--- src/rtl/ysyx_22040237_mem_arb.sv ---
// rtl/ysyx_22040237_mem_arb.sv - fetch/load-store memory arbiter with response watchdog
// Optional macro ARB_RR_EN: round-robin arbitration (default build: fixed priority, LS over IF).
module ysyx_22040237_mem_arb #(
    parameter int ADDR_W  = 32,
    parameter int DATA_W  = 64,
    parameter int TIMEOUT = 255
) (
    input  logic                  clk,
    input  logic                  rst,
    input  logic                  if_req_valid,
    input  logic [ADDR_W-1:0]     if_req_addr,
    output logic                  if_req_ready,
    output logic                  if_rsp_valid,
    output logic [DATA_W-1:0]     if_rsp_data,
    input  logic                  ls_req_valid,
    input  logic                  ls_req_wen,
    input  logic [ADDR_W-1:0]     ls_req_addr,
    input  logic [DATA_W-1:0]     ls_req_wdata,
    input  logic [DATA_W/8-1:0]   ls_req_wmask,
    output logic                  ls_req_ready,
    output logic                  ls_rsp_valid,
    output logic [DATA_W-1:0]     ls_rsp_data,
    output logic                  mem_req_valid,
    input  logic                  mem_req_ready,
    output logic                  mem_req_wen,
    output logic [ADDR_W-1:0]     mem_req_addr,
    output logic [DATA_W-1:0]     mem_req_wdata,
    output logic [DATA_W/8-1:0]   mem_req_wmask,
    input  logic                  mem_rsp_valid,
    input  logic [DATA_W-1:0]     mem_rsp_data,
    output logic                  busy,
    output logic                  timeout_err
);
    localparam logic [1:0] S_IDLE = 2'd0;
    localparam logic [1:0] S_HOLD = 2'd1;
    localparam logic [1:0] S_WAIT = 2'd2;
    localparam logic OWN_IF = 1'b0;
    localparam logic OWN_LS = 1'b1;
    localparam int CNT_W = (TIMEOUT > 0) ? $clog2(TIMEOUT + 1) : 1;
    localparam logic [CNT_W-1:0] CNT_LAST = CNT_W'((TIMEOUT > 0) ? TIMEOUT - 1 : 0);

    logic [1:0]       state_q, state_d;
    logic             owner_q, owner_d;
    logic [CNT_W-1:0] cnt_q, cnt_d;
    logic             err_q, err_d;
`ifdef ARB_RR_EN
    logic             last_q;
`endif

    logic grant_vld, grant, grant_if, grant_ls;
    logic hs, rsp_hit, expire;

    always_comb begin
        grant_vld = 1'b0;
        grant     = owner_q;
        case (state_q)
            S_IDLE: begin
                grant_vld = if_req_valid | ls_req_valid;
                if (if_req_valid && ls_req_valid) begin
`ifdef ARB_RR_EN
                    grant = ~last_q;
`else
                    grant = OWN_LS;
`endif
                end else begin
                    grant = ls_req_valid ? OWN_LS : OWN_IF;
                end
            end
            S_HOLD:  grant_vld = 1'b1;
            default: grant_vld = 1'b0;
        endcase
    end

    assign grant_if = grant_vld & (grant == OWN_IF);
    assign grant_ls = grant_vld & (grant == OWN_LS);
    assign hs       = grant_vld & mem_req_ready;

    // Fields are zeroed when nothing is granted so idle outputs never leak requester inputs.
    assign mem_req_valid = grant_vld;
    assign mem_req_wen   = grant_ls & ls_req_wen;
    assign mem_req_addr  = grant_ls ? ls_req_addr : (grant_if ? if_req_addr : '0);
    assign mem_req_wdata = grant_ls ? ls_req_wdata : '0;
    assign mem_req_wmask = grant_ls ? ls_req_wmask : '0;

    assign if_req_ready = mem_req_ready & grant_if;
    assign ls_req_ready = mem_req_ready & grant_ls;

    assign rsp_hit      = (state_q == S_WAIT) & mem_rsp_valid;
    assign if_rsp_valid = rsp_hit & (owner_q == OWN_IF);
    assign ls_rsp_valid = rsp_hit & (owner_q == OWN_LS);
    assign if_rsp_data  = if_rsp_valid ? mem_rsp_data : '0;
    assign ls_rsp_data  = ls_rsp_valid ? mem_rsp_data : '0;

    assign busy        = (state_q != S_IDLE);
    assign timeout_err = err_q;

    // A response in the final wait cycle wins over expiry.
    assign expire = (TIMEOUT != 0) && (state_q == S_WAIT) && !mem_rsp_valid && (cnt_q == CNT_LAST);

    always_comb begin
        state_d = state_q;
        owner_d = owner_q;
        cnt_d   = cnt_q;
        err_d   = err_q;
        case (state_q)
            S_IDLE: begin
                if (grant_vld) begin
                    owner_d = grant;
                    state_d = hs ? S_WAIT : S_HOLD;
                    cnt_d   = '0;
                end
            end
            S_HOLD: begin
                if (hs) begin
                    state_d = S_WAIT;
                    cnt_d   = '0;
                end
            end
            S_WAIT: begin
                if (rsp_hit) begin
                    state_d = S_IDLE;
                end else if (expire) begin
                    state_d = S_IDLE;
                    err_d   = 1'b1;
                end else begin
                    cnt_d = cnt_q + CNT_W'(1);
                end
            end
            default: state_d = S_IDLE;
        endcase
    end

    always_ff @(posedge clk or posedge rst) begin
        if (rst) begin
            state_q <= S_IDLE;
            owner_q <= OWN_IF;
            cnt_q   <= '0;
            err_q   <= 1'b0;
        end else begin
            state_q <= state_d;
            owner_q <= owner_d;
            cnt_q   <= cnt_d;
            err_q   <= err_d;
        end
    end

`ifdef ARB_RR_EN
    always_ff @(posedge clk or posedge rst) begin
        if (rst) begin
            last_q <= OWN_IF;
        end else if (hs) begin
            last_q <= grant;
        end
    end
`endif

endmodule
--- config.mk ---
export PLATFORM = ihp-sg13g2
export DESIGN_NAME = ysyx_22040237_mem_arb
export DESIGN_NICKNAME = d
export VERILOG_FILES = /design/src/rtl/ysyx_22040237_mem_arb.sv
export SDC_FILE = /design/constraint.sdc
export NUM_CORES = 1
export LEC_CHECK = 0
export BUFFER_PORTS_ARGS = -buffer_cell sg13g2_buf_2
export CELL_PAD_IN_SITES_DETAIL_PLACEMENT = 1
export CELL_PAD_IN_SITES_GLOBAL_PLACEMENT = 2
export CORE_ASPECT_RATIO = 1.4
export CORE_UTILIZATION = 14
export DETAILED_ROUTE_END_ITERATION = 8
export PLACE_DENSITY = 0.95
export SLEW_MARGIN = 10
export SYNTH_ARGS = -nofsm -noshare
export SYNTH_HDL_FRONTEND = slang
export SYNTH_SLANG_ARGS = --single-unit
--- constraint.sdc ---
create_clock -name clk -period 1.2 [get_ports clk]
set_clock_uncertainty 0.05 [all_clocks]
set_input_delay 0.18 -clock clk [delete_from_list [all_inputs] [get_ports clk]]
set_output_delay 0.18 -clock clk [all_outputs]
set_load 0.05 [all_outputs]
--- ihp-sg13g2_excerpts/config.mk ---
# From ihp-sg13g2/config.mk (excerpt)
# A value set with ?= is a default, which the design's own settings replace.
export DONT_USE_CELLS += \
sg13g2_lgcp_1 \
sg13g2_sighold \
sg13g2_slgcp_1 \
sg13g2_dfrbp_2
export CORE_MARGIN ?= 17.5
export PLACE_DENSITY ?= 0.65
export MIN_ROUTING_LAYER    ?= Metal2
export MAX_ROUTING_LAYER    ?= Metal5
--- ihp-sg13g2_excerpts/tech.lef ---
# From ihp-sg13g2/lef/sg13g2_tech.lef (excerpt)
LAYER Metal2
  TYPE ROUTING ;
  DIRECTION VERTICAL ;
  PITCH 0.48 ;
  WIDTH 0.20 ;
END Metal2
LAYER Metal3
  TYPE ROUTING ;
  DIRECTION HORIZONTAL ;
  PITCH 0.42 ;
  WIDTH 0.20 ;
END Metal3
LAYER Metal4
  TYPE ROUTING ;
  DIRECTION VERTICAL ;
  PITCH 0.48 ;
  WIDTH 0.20 ;
END Metal4
LAYER Metal5
  TYPE ROUTING ;
  DIRECTION HORIZONTAL ;
  PITCH 0.42 ;
  WIDTH 0.20 ;
END Metal5
# From ihp-sg13g2/lef/sg13g2_stdcell.lef (excerpt)
SITE CoreSite
  CLASS CORE ;
  SIZE 0.48 BY 3.78 ;
END CoreSite
--- ihp-sg13g2_excerpts/setRC.tcl ---
# From ihp-sg13g2/setRC.tcl (excerpt)
# kohm/um and pF/um, for estimates until the routed wires are extracted.
set_layer_rc -layer Metal2 -resistance 2.53519E-03 -capacitance 1.69121E-04
set_layer_rc -layer Metal3 -resistance 1.54329E-03 -capacitance 1.82832E-04
set_layer_rc -layer Metal4 -resistance 6.31424E-04 -capacitance 1.66454E-04
set_layer_rc -layer Metal5 -resistance 6.84051E-04 -capacitance 8.57431E-05
set_wire_rc -signal -resistance 2.07259E-03 -capacitance 1.73072E-04
set_wire_rc -clock -resistance 2.48603E-03 -capacitance 1.44812E-04
--- ihp-sg13g2_excerpts/cells.lib ---
/* Parts of the Liberty data used for synthesis and timing (excerpt, values as in the source).
   Cells: for some kinds of gate, the type with the most instances after synthesis of run 1. It also
   covers part of the worst setup path after layout of run 1. Some of that path's arcs have their
   delay table, with only the index points near the path's slews and loads. Where several tables fit
   an arc's edges, the slowest sets its delay; tables that set no delay on this path are left out.
   Everything else is left out. */
/* ihp-sg13g2/lib/sg13g2_stdcell_typ_1p20V_25C.lib */
library (sg13g2_stdcell_typ_1p20V_25C) {
  delay_model : table_lookup;
  capacitive_load_unit (1,pf);
  leakage_power_unit : "1pW";
  time_unit : "1ns";
  voltage_unit : "1V";
  nom_temperature : 25;
  nom_voltage : 1.2;
  operating_conditions (sg13g2_stdcell_typ_1p20V_25C) {
    process : 1;
    temperature : 25;
    voltage : 1.2;
  }
  lu_table_template (TIMING_DELAY_7x7ds1) {
    variable_1 : input_net_transition;
    variable_2 : total_output_net_capacitance;
  }
  cell (sg13g2_a21oi_2) {
    area : 14.5152;
    pin (Y) {
      direction : "output";
      function : "!((A1*A2)+B1)";
      timing () {
        related_pin : "A2";
        timing_sense : negative_unate;
        timing_type : combinational;
        cell_rise (TIMING_DELAY_7x7ds1) {
          index_1 ("0.0186, 0.0966");
          index_2 ("0.001, 0.0468, 0.078");
          values ( \
            "0.0509954, 0.185723, 0.276053", \
            "0.0785486, 0.218856, 0.309313" \
          );
        }
      }
    }
    pin (A1) {
      direction : "input";
      capacitance : 0.00581304;
    }
    pin (A2) {
      direction : "input";
      capacitance : 0.00608028;
    }
    pin (B1) {
      direction : "input";
      capacitance : 0.00564011;
    }
  }
  cell (sg13g2_and2_1) {
    area : 9.072;
    cell_leakage_power : 137.61;
    pin (X) {
      direction : "output";
      function : "(A*B)";
    }
    pin (A) {
      direction : "input";
      capacitance : 0.00254256;
    }
    pin (B) {
      direction : "input";
      capacitance : 0.00253612;
    }
  }
  cell (sg13g2_buf_2) {
    area : 9.072;
    pin (X) {
      direction : "output";
      function : "A";
      timing () {
        related_pin : "A";
        timing_sense : positive_unate;
        timing_type : combinational;
        cell_rise (TIMING_DELAY_7x7ds1) {
          index_1 ("0.0186, 0.0966");
          index_2 ("0.001, 0.0468");
          values ( \
            "0.0560683, 0.126202", \
            "0.0935084, 0.164723" \
          );
        }
      }
    }
    pin (A) {
      direction : "input";
      capacitance : 0.00261926;
    }
  }
  cell (sg13g2_buf_4) {
    area : 14.5152;
    pin (X) {
      direction : "output";
      function : "A";
      timing () {
        related_pin : "A";
        timing_sense : positive_unate;
        timing_type : combinational;
        cell_rise (TIMING_DELAY_7x7ds1) {
          index_1 ("0.0966, 0.174");
          index_2 ("0.001, 0.0936");
          values ( \
            "0.112562, 0.189354", \
            "0.142069, 0.221334" \
          );
        }
      }
    }
    pin (A) {
      direction : "input";
      capacitance : 0.00370215;
    }
  }
  cell (sg13g2_dfrbpq_2) {
    area : 50.8032;
    pin (Q) {
      direction : "output";
      function : "IQ";
      timing () {
        related_pin : "CLK";
        timing_sense : non_unate;
        timing_type : rising_edge;
        cell_rise (TIMING_DELAY_7x7ds1) {
          index_1 ("0.0186, 0.0966, 0.174");
          index_2 ("0.001, 0.0468");
          values ( \
            "0.167479, 0.239245", \
            "0.205028, 0.276785", \
            "0.230715, 0.302456" \
          );
        }
      }
    }
    pin (CLK) {
      direction : "input";
      capacitance : 0.00277906;
    }
    pin (D) {
      direction : "input";
      capacitance : 0.00142328;
    }
    pin (RESET_B) {
      direction : "input";
      capacitance : 0.00513072;
    }
    ff (IQ,IQN) {
      clear : "RESET_B'";
      clocked_on : "CLK";
      next_state : "D";
    }
  }
  cell (sg13g2_inv_1) {
    area : 5.4432;
    cell_leakage_power : 63.0032;
    pin (Y) {
      direction : "output";
      function : "!(A)";
    }
    pin (A) {
      direction : "input";
      capacitance : 0.00286745;
    }
  }
  cell (sg13g2_nand2_1) {
    area : 7.2576;
    cell_leakage_power : 81.2456;
    pin (Y) {
      direction : "output";
      function : "!(A*B)";
      timing () {
        related_pin : "B";
        timing_sense : negative_unate;
        timing_type : combinational;
        cell_fall (TIMING_DELAY_7x7ds1) {
          index_1 ("0.0186, 0.0966");
          index_2 ("0.001, 0.0234");
          values ( \
            "0.0350609, 0.128175", \
            "0.0596944, 0.16506" \
          );
        }
      }
    }
    pin (A) {
      direction : "input";
      capacitance : 0.00288593;
    }
    pin (B) {
      direction : "input";
      capacitance : 0.00297812;
    }
  }
  cell (sg13g2_nand2_2) {
    area : 10.8864;
    pin (Y) {
      direction : "output";
      function : "!(A*B)";
      timing () {
        related_pin : "B";
        timing_sense : negative_unate;
        timing_type : combinational;
        cell_fall (TIMING_DELAY_7x7ds1) {
          index_1 ("0.0186, 0.0966");
          index_2 ("0.001, 0.0468, 0.078");
          values ( \
            "0.0335398, 0.133185, 0.199677", \
            "0.0573555, 0.170153, 0.237361" \
          );
        }
      }
    }
    pin (A) {
      direction : "input";
      capacitance : 0.00559162;
    }
    pin (B) {
      direction : "input";
      capacitance : 0.00571313;
    }
  }
  cell (sg13g2_o21ai_1) {
    area : 9.072;
    cell_leakage_power : 126.64;
    pin (Y) {
      direction : "output";
      function : "!((A1+A2)*B1)";
      timing () {
        related_pin : "B1";
        timing_sense : negative_unate;
        timing_type : combinational;
        when : "(!A1 * A2)";
        cell_rise (TIMING_DELAY_7x7ds1) {
          index_1 ("0.0186, 0.0966, 0.174");
          index_2 ("0.001, 0.0234");
          values ( \
            "0.0262113, 0.103863", \
            "0.049992, 0.147256", \
            "0.0625123, 0.18345" \
          );
        }
      }
    }
    pin (A1) {
      direction : "input";
      capacitance : 0.00337155;
    }
    pin (A2) {
      direction : "input";
      capacitance : 0.0033406;
    }
    pin (B1) {
      direction : "input";
      capacitance : 0.00320963;
    }
  }
}
Cells and area after synthesis of run 1, for the excerpt's cell types
instances and area
  cell              count  area (um^2)
  and2_1            205    1,859.8
  inv_1             44     239.5
  nand2_1           37     268.5
  o21ai_1           35     317.5
  buf_2             11     99.8
  buf_4             4      58.1
  other types (23)  89     1,827.0
  all cells         425    4,670.2

Cell delays on the worst setup path of the routed design of run 1
Extracted parasitics: loads include the wires, and delays are computed at the effective capacitance, not at the whole load.

launch
  path type = register to output
  launch clock arrival = 0.1272 ns

arc by arc
  cell      pins      transitions   input wire delay (ns)  slew at the input (ns)  load (pF)  cell delay (ns)
  dfrbpq_2  CLK -> Q  rise -> rise  0.0000                 0.0288                  0.0248     0.2096
  buf_2     A -> X    rise -> rise  0.0003                 0.0620                  0.0080     0.0876
  nand2_2   B -> Y    rise -> fall  0.0001                 0.0294                  0.0072     0.0505
  a21oi_2   A2 -> Y   fall -> rise  0.0000                 0.0464                  0.0131     0.0967
  buf_8     A -> X    rise -> rise  0.0002                 0.0810                  0.1066     0.1271
  buf_16    A -> X    rise -> rise  0.0002                 0.0658                  0.0895     0.0963
  buf_16    A -> X    rise -> rise  0.0002                 0.0365                  0.0167     0.0677
  nand2_1   B -> Y    rise -> fall  0.0002                 0.0190                  0.0068     0.0594
  o21ai_1   B1 -> Y   fall -> rise  0.0001                 0.0517                  0.0103     0.0718
  buf_4     A -> X    rise -> rise  0.0002                 0.1316                  0.0571     0.1723

at the end point
  arrival time = 1.1689 ns
  data required time = 0.9700 ns
  path slack = -0.1989 ns

==> results of run 1 <==
critical path: stages, from the launching register on:
cell and delay (ns):
sg13g2_dfrbpq_2 0.21, sg13g2_buf_2 0.09, sg13g2_nand2_2 0.05, sg13g2_a21oi_2 0.10, sg13g2_buf_8 0.13, sg13g2_buf_16 0.10
sg13g2_buf_16 0.07, sg13g2_nand2_1 0.06, sg13g2_o21ai_1 0.07, sg13g2_buf_4 0.17
state kept, by name, indices dropped and copies added, names as in the netlist:
register,flops
state_q,2
cnt_q,8
timeout_err,1
owner_q,1
power groups by stage:
stage	combinational, uW	clock (uW)	sequential [uW]
finish	5020	288	716
global route	5210	308	727
CTS	4620	292	714
detailed placement	3270	0	715
global placement	3230	0	713
floorplan	2190	0	686
final timing paths:
check	from	endpoint	slack (ns)
max	state_q[0]	mem_req_addr[28]	-0.20
min	mem_req_ready	state_q[1]	0.22
max reg2reg	cnt_q[5]	cnt_q[5]	0.09
min reg2reg	timeout_err	timeout_err	0.24
max in group asynchronous	rst	cnt_q[3]	0.58
min in group asynchronous	rst	timeout_err	0.30
repair_timing:
action,in CTS,in global routing
pin swaps,189,26
resized for setup,517,98
hold endpoints to repair,0,0
setup buffers,12,19
setup endpoints to repair,241,246
cell families (layout without fill, tap and decap cells):
logic type,count (synthesis),after routing,share of synthesized area [%]
simple gates,276,276,52.99
buf+inv,84,604,23.00
compound gates,51,51,10.64
flops,12,12,12.59
mux,2,2,0.7770
per-stage QoR:
| step | cell area (sq um) | hold WS, ns |
|---|---|---|
| floorplan | 4788 | 0.2454 |
| global placement | 9248 | 0.2238 |
| detailed placement | 9248 | 0.2258 |
| CTS | 13480 | 0.2083 |
| global route | 14340 | 0.2201 |
| finish | 14340 | 0.2193 |
layout by cell type, fill, tap and decap left out, types with 5 or more instances in the layout:
cell type,instances
sg13g2_dfrbpq_1,10
sg13g2_nor2_1,5
sg13g2_buf_4,34
sg13g2_nand4_1,5
sg13g2_buf_16,45
sg13g2_and2_1,99
sg13g2_buf_1,26
sg13g2_and2_2,106
sg13g2_buf_8,236
sg13g2_inv_1,44
sg13g2_nand2_1,35
sg13g2_a21oi_1,6
sg13g2_buf_2,219
sg13g2_o21ai_1,35
final cells by class:
class	instances	area, sq um
inverters	44	239.5
clock buffers	3	70.76
repair buffers	557	10210
fillers	2216	18280
flip-flops and latches	12	591.5
multi-input cells	329	3230
layer usage:
| layer | vias up | GRT usage, % | part of all wire [%] |
|---|---|---|---|
| Metal1 | 2344 | - | - |
| Metal5 | - | 0 | 0.0029 |
| Metal2 | 2274 | 24.78 | 57 |
| Metal4 | 2 | 0.1612 | 2.1 |
| Metal3 | 88 | 12.82 | 41 |
==> results.md, run 1 <==
- The internal cell power is 3478 uW.
- For this design the total switching power over the nets is 2546 uW.
- The clock-pin slew of the registers on the worst-case setup and hold paths is 0.03 ns.
- The count of hold buffers inserted by post-cts repair is 0.
- In the synthesized netlist, the number of instances is about 430.
- In the post-synthesis netlist, the biggest area contributors are sg13g2_and2_1 40%, sg13g2_dfrbpq_1 13%, sg13g2_buf_8 11%, sg13g2_o21ai_1 6.8%, sg13g2_nand2_1 5.7%.
- The most frequent cell after synthesis is sg13g2_and2_1.
- The endpoint required time on the critical path is slightly below 1 ns.
- The register bit total from synthesis is 12.
- Cells fill 43.96% of the core in the end.
- After layout, the design draws a total of between 6000 and 7000 uW.
- In the synthesized netlist, the cells that appear most often are 205 x sg13g2_and2_1, 44 x sg13g2_inv_1, 37 x sg13g2_nand2_1.
- The overall via count from detail_route is between 4k and 5k.
- The length in cells of the worst reg-to-reg path is 5.
- The number of antenna violations at the first check in global routing is 0.
- The residual overflow from global routing is 0.
- For this configuration, the core starts out at a cell density of about 14%.
- Setup slack on the critical path of the routed design comes to -0.1989 ns.
- The pin count of the biggest net entering global routing is 9.
- Of the post-synthesis cell area, the dominant cell type holds 39.82%.
- The sequential fraction of the synthesis area is 12.59%.
- The max-fanout violation count is 0.
- The routability congestion estimate from global placement is 0.6263.
- The count of synthesis-stage warnings from yosys is 1.
- In the synthesized netlist the dominant register cell turns out to be sg13g2_dfrbpq_1.
- The worst setup path is captured at a primary output.
- The HPWL reported at the end of detailed placement is between 20 and 25 mm.
- The class of the worst hold path is input port to flop.
- The total routed wire length on the Metal2 layer is roughly 20 mm.
- The period utilization is 116.6%.
- Setup repair after global routing could not meet its margin everywhere.
- For the worst setup path, the data arrival time is roughly 1.2 ns.
- For this run, design rule violations remaining after detail routing come to 0.
- After synthesis, the netlist uses 29 different library cells.
- The antenna cell count is 0.
- Clock latency on the worst-skew pair, taken at its later pin, is between 0.1 and 0.15 ns.
- Global routing used under 10% of the available tracks.
- The net switching fraction of the power is 42.25%.
- The cell type with the largest total area after synthesis is sg13g2_and2_1.
- The analysis attributes to cell leakage a power of between 1 and 1.5 uW.
- The area growth from synthesis to layout is 207.0%.
- The worst-case headroom to the max-slew limit is a little over 90%.
- Once detail routing completed, the nets flagged for antenna violations numbered 0.
- The sequential share of power is a little under an eighth.
- In the routed layout, each cell is associated on average with a via count of between 4 and 5.
- The detailed-routed wire length on Metal3 is 14.11 mm.
- Summed over all nets, wire length on Metal4 after detailed routing comes to approximately 740 um.
- In this run the horizontal extent of the chip is 189.4 um.
- The first-pass GRT wire length is roughly 47 mm.
- The first routing iteration left around 280 violations.
- The count of buffers added on input and output ports is roughly 450.
- Wires add up to about 35 mm.
- The longest clock path from root to sink contains 2 buffers.
- The post-route netlist has between 60% and 70% of its cells at a drive strength greater than 1.
- Once layout is complete, the cells apart from fillers number approximately 950.
- The combinational fraction of design power is 83.3%.
- The depth of the worst hold-timing path is 2.
- The synthesized netlist occupies a cell area of roughly 4700 sq um.
- The total area inside the core boundary comes to approximately 33000 sq um.
- The routed wire length per instance is 36.66 um.
- The root buffer cell chosen for the clock tree is sg13g2_buf_8.
- The slew at the pin closest to its max-slew limit is about 0.2 ns.
- At the placement stage, the worst setup path has a slack of -0.08206 ns.
- The TritonCTS buffer count is 3.
- The flow ran to the end, but the final reports show violations.
- The total of endpoints with negative setup slack in the final report is between 200 and 250.
- The H-tree depth is 1.
- In this run the power density over the cells is 420.3 nW/um^2.
- For the finished layout, the period the worst path requires is 1.399 ns.
- In this run the worst path has a maximum fanout of 7.
- Static timing analysis puts the maximum clock frequency at between 0.7 and 0.8 GHz.
- 447 I/O pins were placed.
- The maximum ir drop on the vdd rail is about 5.8 mV.
- The count of pins over their slew limit came to 0.
- After synthesis, the mean cell area works out to between 10 and 15 sq um.
- The number of global-route vias before repair is 4878.
- The checks that failed: negative setup slack.
- The type of element launching the critical path is a flop.
- The number of core rows is between 50 and 60.
- The instance count after placement with tap cells included is between 900 and 1k.
- The net count after synthesis is roughly 630.
- The floorplan step defined a die boundary enclosing about 48000 sq um.
- Across the run, the number of max-cap violations was 0.
- Setup total negative slack on the finished layout was measured at -25.95 ns.
- The kind of critical path is flop to primary output.
- The number of hold violations in the final report was 0.
- The pre-antenna-repair detailed-routing pass consisted of 4 iterations.
- TritonCTS built the clock tree.
- The clock network is responsible for ~4.8% of the overall power.
- The height of the die is around 250 um.
- The total number of clock tree sinks is 12.
- For this floorplan the total number of well-tap instances is 0.
- The net total in the final layout is around 1.2k.
No activity file was read; power rests on OpenSTA's default activity.
==> run 2: changes to the inputs <==
--- a/config.mk
+++ b/config.mk
@@ -11,7 +11,9 @@
 export CORE_ASPECT_RATIO = 1.4
 export CORE_UTILIZATION = 14
 export DETAILED_ROUTE_END_ITERATION = 8
+export GPL_TIMING_DRIVEN = 1
 export PLACE_DENSITY = 0.95
+export REMOVE_ABC_BUFFERS = 1
 export SLEW_MARGIN = 10
 export SYNTH_ARGS = -nofsm -noshare
 export SYNTH_HDL_FRONTEND = slang
==> results.md, run 2 (synthesis results as in run 1) <==
- The endpoint kind of the worst setup timing path is a primary output.
- The routed wire length per instance is 38.93 um (+6.2%).
- The delay of the slowest cell on the worst path was 0.21 ns (about the same).
- The initial detailed-routing violation count came to 368 (+32%).
- The checks that failed: negative setup slack.
- The per-cell via count in the routed design is 5.241 (+5.2%).
- The max-fanout violation count was 0 (unchanged).
- The cell area after placement is 8934 sq um (-3.4%).
- The maximum operating frequency is 0.7251 GHz (+1.4%).
- The type of element launching the critical path is a flop.
- The shortest period the worst path allows is 1.379 ns (-0.01974 ns).
- The Metal4 demand-to-capacity share in global routing came to 0.1422% (-0.019 points).
- The net switching fraction of the power is 43.86% (+1.6 points).
- The number of global-route vias before repair is 4963 (+1.7%).
- The combinational fraction of design power is 82.6% (-0.7 points).
- The power consumption is 5707 uW (-5.3%).
- The area taken by flip-flops and latches is 593.3 sq um (+0.31%).
- The register with the most flip-flops in the final layout is cnt_q.
- The kind of critical path is flop to primary output.
- The slew at the pin closest to its max-slew limit is 0.2518 ns (+0.05188 ns).
- The class of the worst hold path is input port to flop.
- The total of endpoints with negative setup slack in the final report was 231 (-2.1%).
- The routability congestion estimate from global placement is 0.5357 (-14%).
- The count of pins over their slew limit is 0 (unchanged).
- The maximum fanout along the worst path is 8 (+1).
- In the final layout, the registers with the most flip-flops are cnt_q: 8 flops, state_q: 2 flops.
- The master cell of the clock root buffer is sg13g2_buf_8.
- The worst-case headroom to the max-slew limit is 89.96% (-2.1 points).
- The clock network fraction of design power is 4.9% (about the same).
- The pin count of the biggest net entering global routing is 9 (unchanged).
- The aggregate global-route resource usage is 9.316% (+0.24 points).
- The sequential share of power is 12.5% (+0.6 points).
- In this run the most used layer during global routing was Metal2.
- The antenna cell count is 0 (unchanged).
- Setup repair after global routing could not meet its margin everywhere.
- The area enclosed by the die boundary is 47550 sq um (unchanged).
- Walking the worst path, the cells encountered are or2_1 -> or2_2 -> nand3_1 -> buf_8 -> buf_1 -> o21ai_1 -> buf_4.
- The power density over the cells is 419.1 nW/um^2 (-0.29%).
- The maximum buffer depth of the clock tree is 2 (unchanged).
- The worst slack after detailed placement is -0.1064 ns (-0.02438 ns).
- The HPWL reported at the end of detailed placement is 27.46 mm (+11%).
- The maximum ir drop on the vdd rail was 6.566 mV (+13%).
- The endpoint required time on the critical path is 0.97 ns (about the same).
- The number of port buffers is 446 (unchanged).
- The residual DRC count is 0 (unchanged).
- The final antenna-violating net count is 0 (unchanged).
- The count of hold buffers inserted by post-cts repair is 0 (unchanged).
- The clock-pin slew of the registers on the worst-case setup and hold paths was 0.03 ns (about the same).
- The tapcell count is 0 (unchanged).
- The detailed-route wire length is 36.40 mm (+5.1%).
- The TritonCTS buffer count is 3 (unchanged).
- The area growth from synthesis to layout is 191.6%.
- The later-pin clock latency in the skew report is 0.13 ns (about the same).
- The static leakage is 1.328 uW (+0.99%).
- The number of core rows is 56 (unchanged).
- The net total in the final layout is 1144 (-0.87%).
- The number of antenna violations at the first check in global routing is 0 (unchanged).
- The ratio of cells with drive above 1 in the final layout is 65.13% (-4.1 points).
- The slowest stage of the critical path is the sg13g2_dfrbpq_2 cell.
- The die span in x is 189.4 um (unchanged).
- The total iterations of the first detailed-routing run came to 4 (unchanged).
- The endpoint arrival time on the critical path came to 1.15 ns (-0.02 ns).
- The area of all placed cells without fillers is 13620 sq um (-5.0%).
- The first-pass GRT wire length is 47.32 mm (+1.4%).
- The internal cell power is 3203 uW (-7.9%).
- The net switching power came to 2503 uW (-1.7%).
- The number of max-capacitance violations reported is 0 (unchanged).
- In the layout the commonest cells are 227 x sg13g2_buf_8, 225 x sg13g2_buf_2, 130 x sg13g2_and2_1.
- The overall via count from detail_route is 4900 (+4.1%).
- The flip-flop count of the largest register, all copies and words added was 8 (unchanged).
- The Metal2 layer usage reported by global route came to 29.28% (+4.5 points).
- The period utilization was 114.9% (-1.6 points).
- The residual overflow from global routing was 0 (unchanged).
- The library cell used most frequently in the layout, excluding fill and tap cells, is sg13g2_buf_8.
- The I/O pin count is 447 (unchanged).
- The height of the die is 251.1 um (unchanged).
- The final worst setup slack is -0.1792 ns (+0.01974 ns).
- The total core area is 32620 sq um (unchanged).
- TritonCTS built the clock tree.
- The run finished, with violations left.
- The layout filler cell count came to 2306 (+4.1%).
- The area occupied by multi-input gates is 3168 sq um (-1.9%).
- The total number of clock tree sinks is 12 (unchanged).
- The H-tree depth was 1 (unchanged).
- The Metal3 routing resource usage after global routing came to 10.24% (-2.6 points).
- The effective utilization at floorplan is 14.32% (unchanged).
- The number of hold violations in the final report was 0 (unchanged).
==> run 2: cell count changes in the layout (fill, tap and decap cells not counted), sizes merged <==
cell	previous run	this run
buf	560	550
==> run 2: final cells by class <==
type,count,area share [%]
repair buffers,547,70.10
multi-input cells,329,23.26
clock buffers,3,0.5196
inverters,44,1.759
flip-flops and latches,12,4.357
==> run 2: worst paths after layout <==
| path | cells after the start | end | from | slack (ns) |
|---|---|---|---|---|
| min in group asynchronous | 2 | timeout_err | rst | 0.30 |
| hold / removal | 2 | state_q[1] | mem_req_ready | 0.22 |
| hold reg to reg | 1 | timeout_err | timeout_err | 0.24 |
| setup / recovery | 7 | mem_req_addr[0] | state_q[0] | -0.18 |
| setup reg to reg | 5 | cnt_q[4] | cnt_q[5] | 0.08 |
| max in group asynchronous | 3 | cnt_q[4] | rst | 0.59 |
==> run 2: timing repair <==
action                     in CTS  in global routing
setup endpoints to repair     238                246
gates resized for setup       491                126
pin swaps                     156                 46
setup buffers                   6                 17
==> run 2: power by group through the flow <==
stage / Clock (uW) / Combinational, uW / Sequential [uW]
floorplan: 0 / 1860 / 706
global placement: 0 / 3140 / 716
detailed placement: 0 / 3180 / 722
CTS: 283 / 4320 / 723
global route: 297 / 4900 / 723
finish: 279 / 4710 / 714
==> run 2: critical path, delay by kind of cell, from the launching register on <==
| kind | cells | cell delay (ns) |
|---|---|---|
| buffers and inverters | 3 | 0.38 |
| AND/OR/NAND/NOR | 3 | 0.29 |
| flip-flops | 1 | 0.21 |
| AO/OA/AOI/OAI | 1 | 0.15 |
==> run 2: metrics by stage <==
stage | TNS, ns | hold slack [ns] | util (%) | std cells
floorplan | -260.99 | 0.2454 | - | 385
detailed placement | -9.745 | 0.2283 | 27.39 | 911
finish | -19.34 | 0.2222 | 41.76 | 935
CTS | -24.11 | 0.2180 | 39.02 | 920
global placement | -5.060 | 0.2245 | 27.39 | 911
global route | -38.42 | 0.2273 | 41.76 | 935
==> run 2: routing by layer <==
metal   vias to the layer above  part of all wire [%]  wire, um
Metal3                       97                    30     10770
Metal2                     2480                    67     24410
Metal5                        -                     0         0
Metal4                        0                   3.3      1213
Metal1                     2323                     -         -
==> run 3: changes to the inputs <==
==> constraint.sdc (replaced) <==
create_clock -name clk -period 1.2 [get_ports clk]
set_clock_uncertainty 0.05 [all_clocks]
set_input_delay 0.36 -clock clk [delete_from_list [all_inputs] [get_ports clk]]
set_output_delay 0.36 -clock clk [all_outputs]
set_load 0.05 [all_outputs]
==> results.md, run 3 (synthesis results as in run 1) <==
- The library cells used most frequently in the layout, excluding fill and tap cells, are 225 x sg13g2_buf_2, 184 x sg13g2_and2_1, 170 x sg13g2_buf_8.
- The H-tree depth is 1 (unchanged).
- The setup path with the least slack is of type flop to primary output.
- The HPWL reported at the end of detailed placement is 28.27 mm (+2.9%).
- The net total in the final layout came to 1152 (+0.70%).
- The number of port buffers is 446 (unchanged).
- The die span in x is 189.4 um (unchanged).
- The power consumption is 5504 uW (-3.6%).
- The later-pin clock latency in the skew report is 0.13 ns (about the same).
- The post-synthesis to final-layout area growth is 171.8%.
- The slew at the pin closest to its max-slew limit is 0.2096 ns (-0.04215 ns).
- The number of hold violations in the final report is 0 (unchanged).
- TritonCTS built the clock tree.
- The worst-case headroom to the max-slew limit was 91.64% (+1.7 points).
- The per-cell via count in the routed design was 5.324 (+1.6%).
- The routability congestion estimate from global placement is 0.5494 (+2.6%).
- The routed wire length per instance was 38.27 um (-1.7%).
- Setup repair after global routing could not meet its margin everywhere.
- The total iterations of the first detailed-routing run is 4 (unchanged).
- The total of endpoints with negative setup slack in the final report is 238 (+3.0%).
- The endpoint arrival time on the critical path is 1.22 ns (+0.07 ns).
- The maximum buffer depth of the clock tree was 2 (unchanged).
- The residual overflow from global routing is 0 (unchanged).
- The number of antenna violations at the first check in global routing is 0 (unchanged).
- The combinational fraction of design power is 82.0% (-0.6 points).
- The clock network fraction of design power is 5.1% (+0.2 points).
- The largest registers in the layout are cnt_q: 8 flops, state_q: 2 flops.
- The net switching fraction of the power is 45.17% (+1.3 points).
- The tapcell count is 0 (unchanged).
- The net switching power is 2486 uW (-0.68%).
- The overall via count from detail_route is 5021 (+2.5%).
- The number of max-capacitance violations reported is 0 (unchanged).
- The detailed-route wire length came to 36.09 mm (-0.84%).
- STA classifies the critical path startpoint as a flop.
- The maximum fanout along the worst path is 7 (-1).
- The min-delay analysis places its worst path in the category flop to flop.
- The endpoint required time on the critical path is 0.79 ns (-0.18 ns).
- The antenna cell count is 0 (unchanged).
- The residual DRC count came to 0 (unchanged).
- The static leakage was 1.348 uW (+1.5%).
- The tree is rooted in a sg13g2_buf_8.
- The count of pins over their slew limit came to 0 (unchanged).
- The final design utilization is 38.92% (-2.8 points).
- The register name with the most flops is cnt_q.
- The number of core rows came to 56 (unchanged).
- The worst slack after detailed placement is -0.4797 ns (-0.3733 ns).
- The first-pass GRT wire length is 47.13 mm (-0.40%).
- The flip-flop count of the largest register, all copies and words added is 8 (unchanged).
- The clock-pin slew of the registers on the worst-case setup and hold paths is 0.03 ns (about the same).
- The final antenna-violating net count is 0 (unchanged).
- The max-fanout violation count is 0 (unchanged).
- The period utilization was 135.5% (+21 points).
- The final worst setup slack is -0.4265 ns (-0.2473 ns).
- The ratio of cells with drive above 1 in the final layout is 58.01% (-7.1 points).
- The maximum ir drop on the vdd rail is 3.735 mV (-43%).
- The sequential share of power came to 13.0% (+0.5 points).
- The shortest period the worst path allows came to 1.627 ns (+0.2473 ns).
- The commonest non-fill, non-tap cell in the layout is sg13g2_buf_2.
- The effective utilization at floorplan is 14.32% (unchanged).
- The power density over the cells came to 433.6 nW/um^2 (+3.5%).
- The run finished, with violations left.
- The worst setup path is captured at a primary output.
- The total core area came to 32620 sq um (unchanged).
- The aggregate global-route resource usage is 9.240% (-0.076 points).
- The initial detailed-routing violation count is 405 (+10%).
- The pin count of the biggest net entering global routing is 9 (unchanged).
- The final reports fail on negative setup slack.
- The maximum operating frequency came to 0.6148 GHz (-15%).
- The count of hold buffers inserted by post-cts repair is 0 (unchanged).
- The number of global-route vias before repair is 4963 (unchanged).
- The internal cell power is 3017 uW (-5.8%).
- The I/O pin count was 447 (unchanged).
- The area enclosed by the die boundary is 47550 sq um (unchanged).
- The total number of clock tree sinks was 12 (unchanged).
- The TritonCTS buffer count is 3 (unchanged).
- The height of the die came to 251.1 um (unchanged).
- The setup TNS was -76.07 ns (-56.73 ns).
[run 3: cell count changes in the layout (fill, tap and decap cells not counted), moves of 3 or more]
cell	before	now
sg13g2_buf_16	33	23
sg13g2_buf_4	35	95
sg13g2_buf_8	227	170
sg13g2_buf_1	30	45
sg13g2_nand2_1	37	34
sg13g2_and2_1	130	184
sg13g2_and2_2	75	21
sg13g2_nand2_2	0	3
[run 3: worst max-delay path, cell delays in order (launching register included)]
cell and delay [ns]:
sg13g2_dfrbpq_2 0.21, sg13g2_or2_1 0.11, sg13g2_or2_2 0.10, sg13g2_nand3_1 0.14
sg13g2_buf_2 0.15, sg13g2_buf_1 0.08, sg13g2_o21ai_1 0.12, sg13g2_buf_4 0.17
[run 3: worst paths after layout]
| kind | cells past startpoint | slack (ns) | to | startpoint |
|---|---|---|---|---|
| max in group asynchronous | 3 | 0.44 | owner_q | rst |
| hold / removal | 1 | 0.23 | timeout_err | timeout_err |
| hold reg to reg | 1 | 0.23 | timeout_err | timeout_err |
| setup / recovery | 7 | -0.43 | mem_req_addr[21] | state_q[0] |
| min in group asynchronous | 2 | 0.48 | cnt_q[3] | rst |
| setup reg to reg | 5 | 0.03 | cnt_q[6] | cnt_q[5] |
[run 3: power by group through the flow]
stage / Combinational, uW / Clock [uW] / Sequential [uW]
after floorplan: 1860 / 0 / 706
after global placement: 3190 / 0 / 712
after detailed placement: 3230 / 0 / 715
after CTS: 4290 / 281 / 712
after global routing: 4700 / 296 / 721
final: 4510 / 279 / 713
[run 3: area by class of cell]
cell class                 instances  area [sq um]
timing repair buffer             555          8729
multi-input combinational        329          3063
clock buffer                       3         70.76
inverter                          44         241.3
fill                            2353         19920
sequential                        12         591.5
[run 3: routing by layer]
layer	up-vias	part of all wire (%)	GRT usage (%)	wire length (um)
Metal3	139	30	10.33	10930
Metal5	-	0	0	0
Metal1	2345	-	-	-
Metal4	0	3.3	0.1612	1192
Metal2	2537	66	28.79	23970
[run 3: stage by stage]
stage               hold slack, ns  instances  instance area, sq um
floorplan                   0.2454        385                  3836
global placement            0.2258        921                  9039
detailed placement          0.2304        921                  9039
CTS                         0.2372        934                 12220
global route                0.2568        943                 12700
finish                      0.2338        943                 12700
[run 3: what timing repair did]
action	CTS	global route
setup buffers	16	10
setup endpoints to repair	240	248
gates resized for setup	389	83
pin swaps	131	12
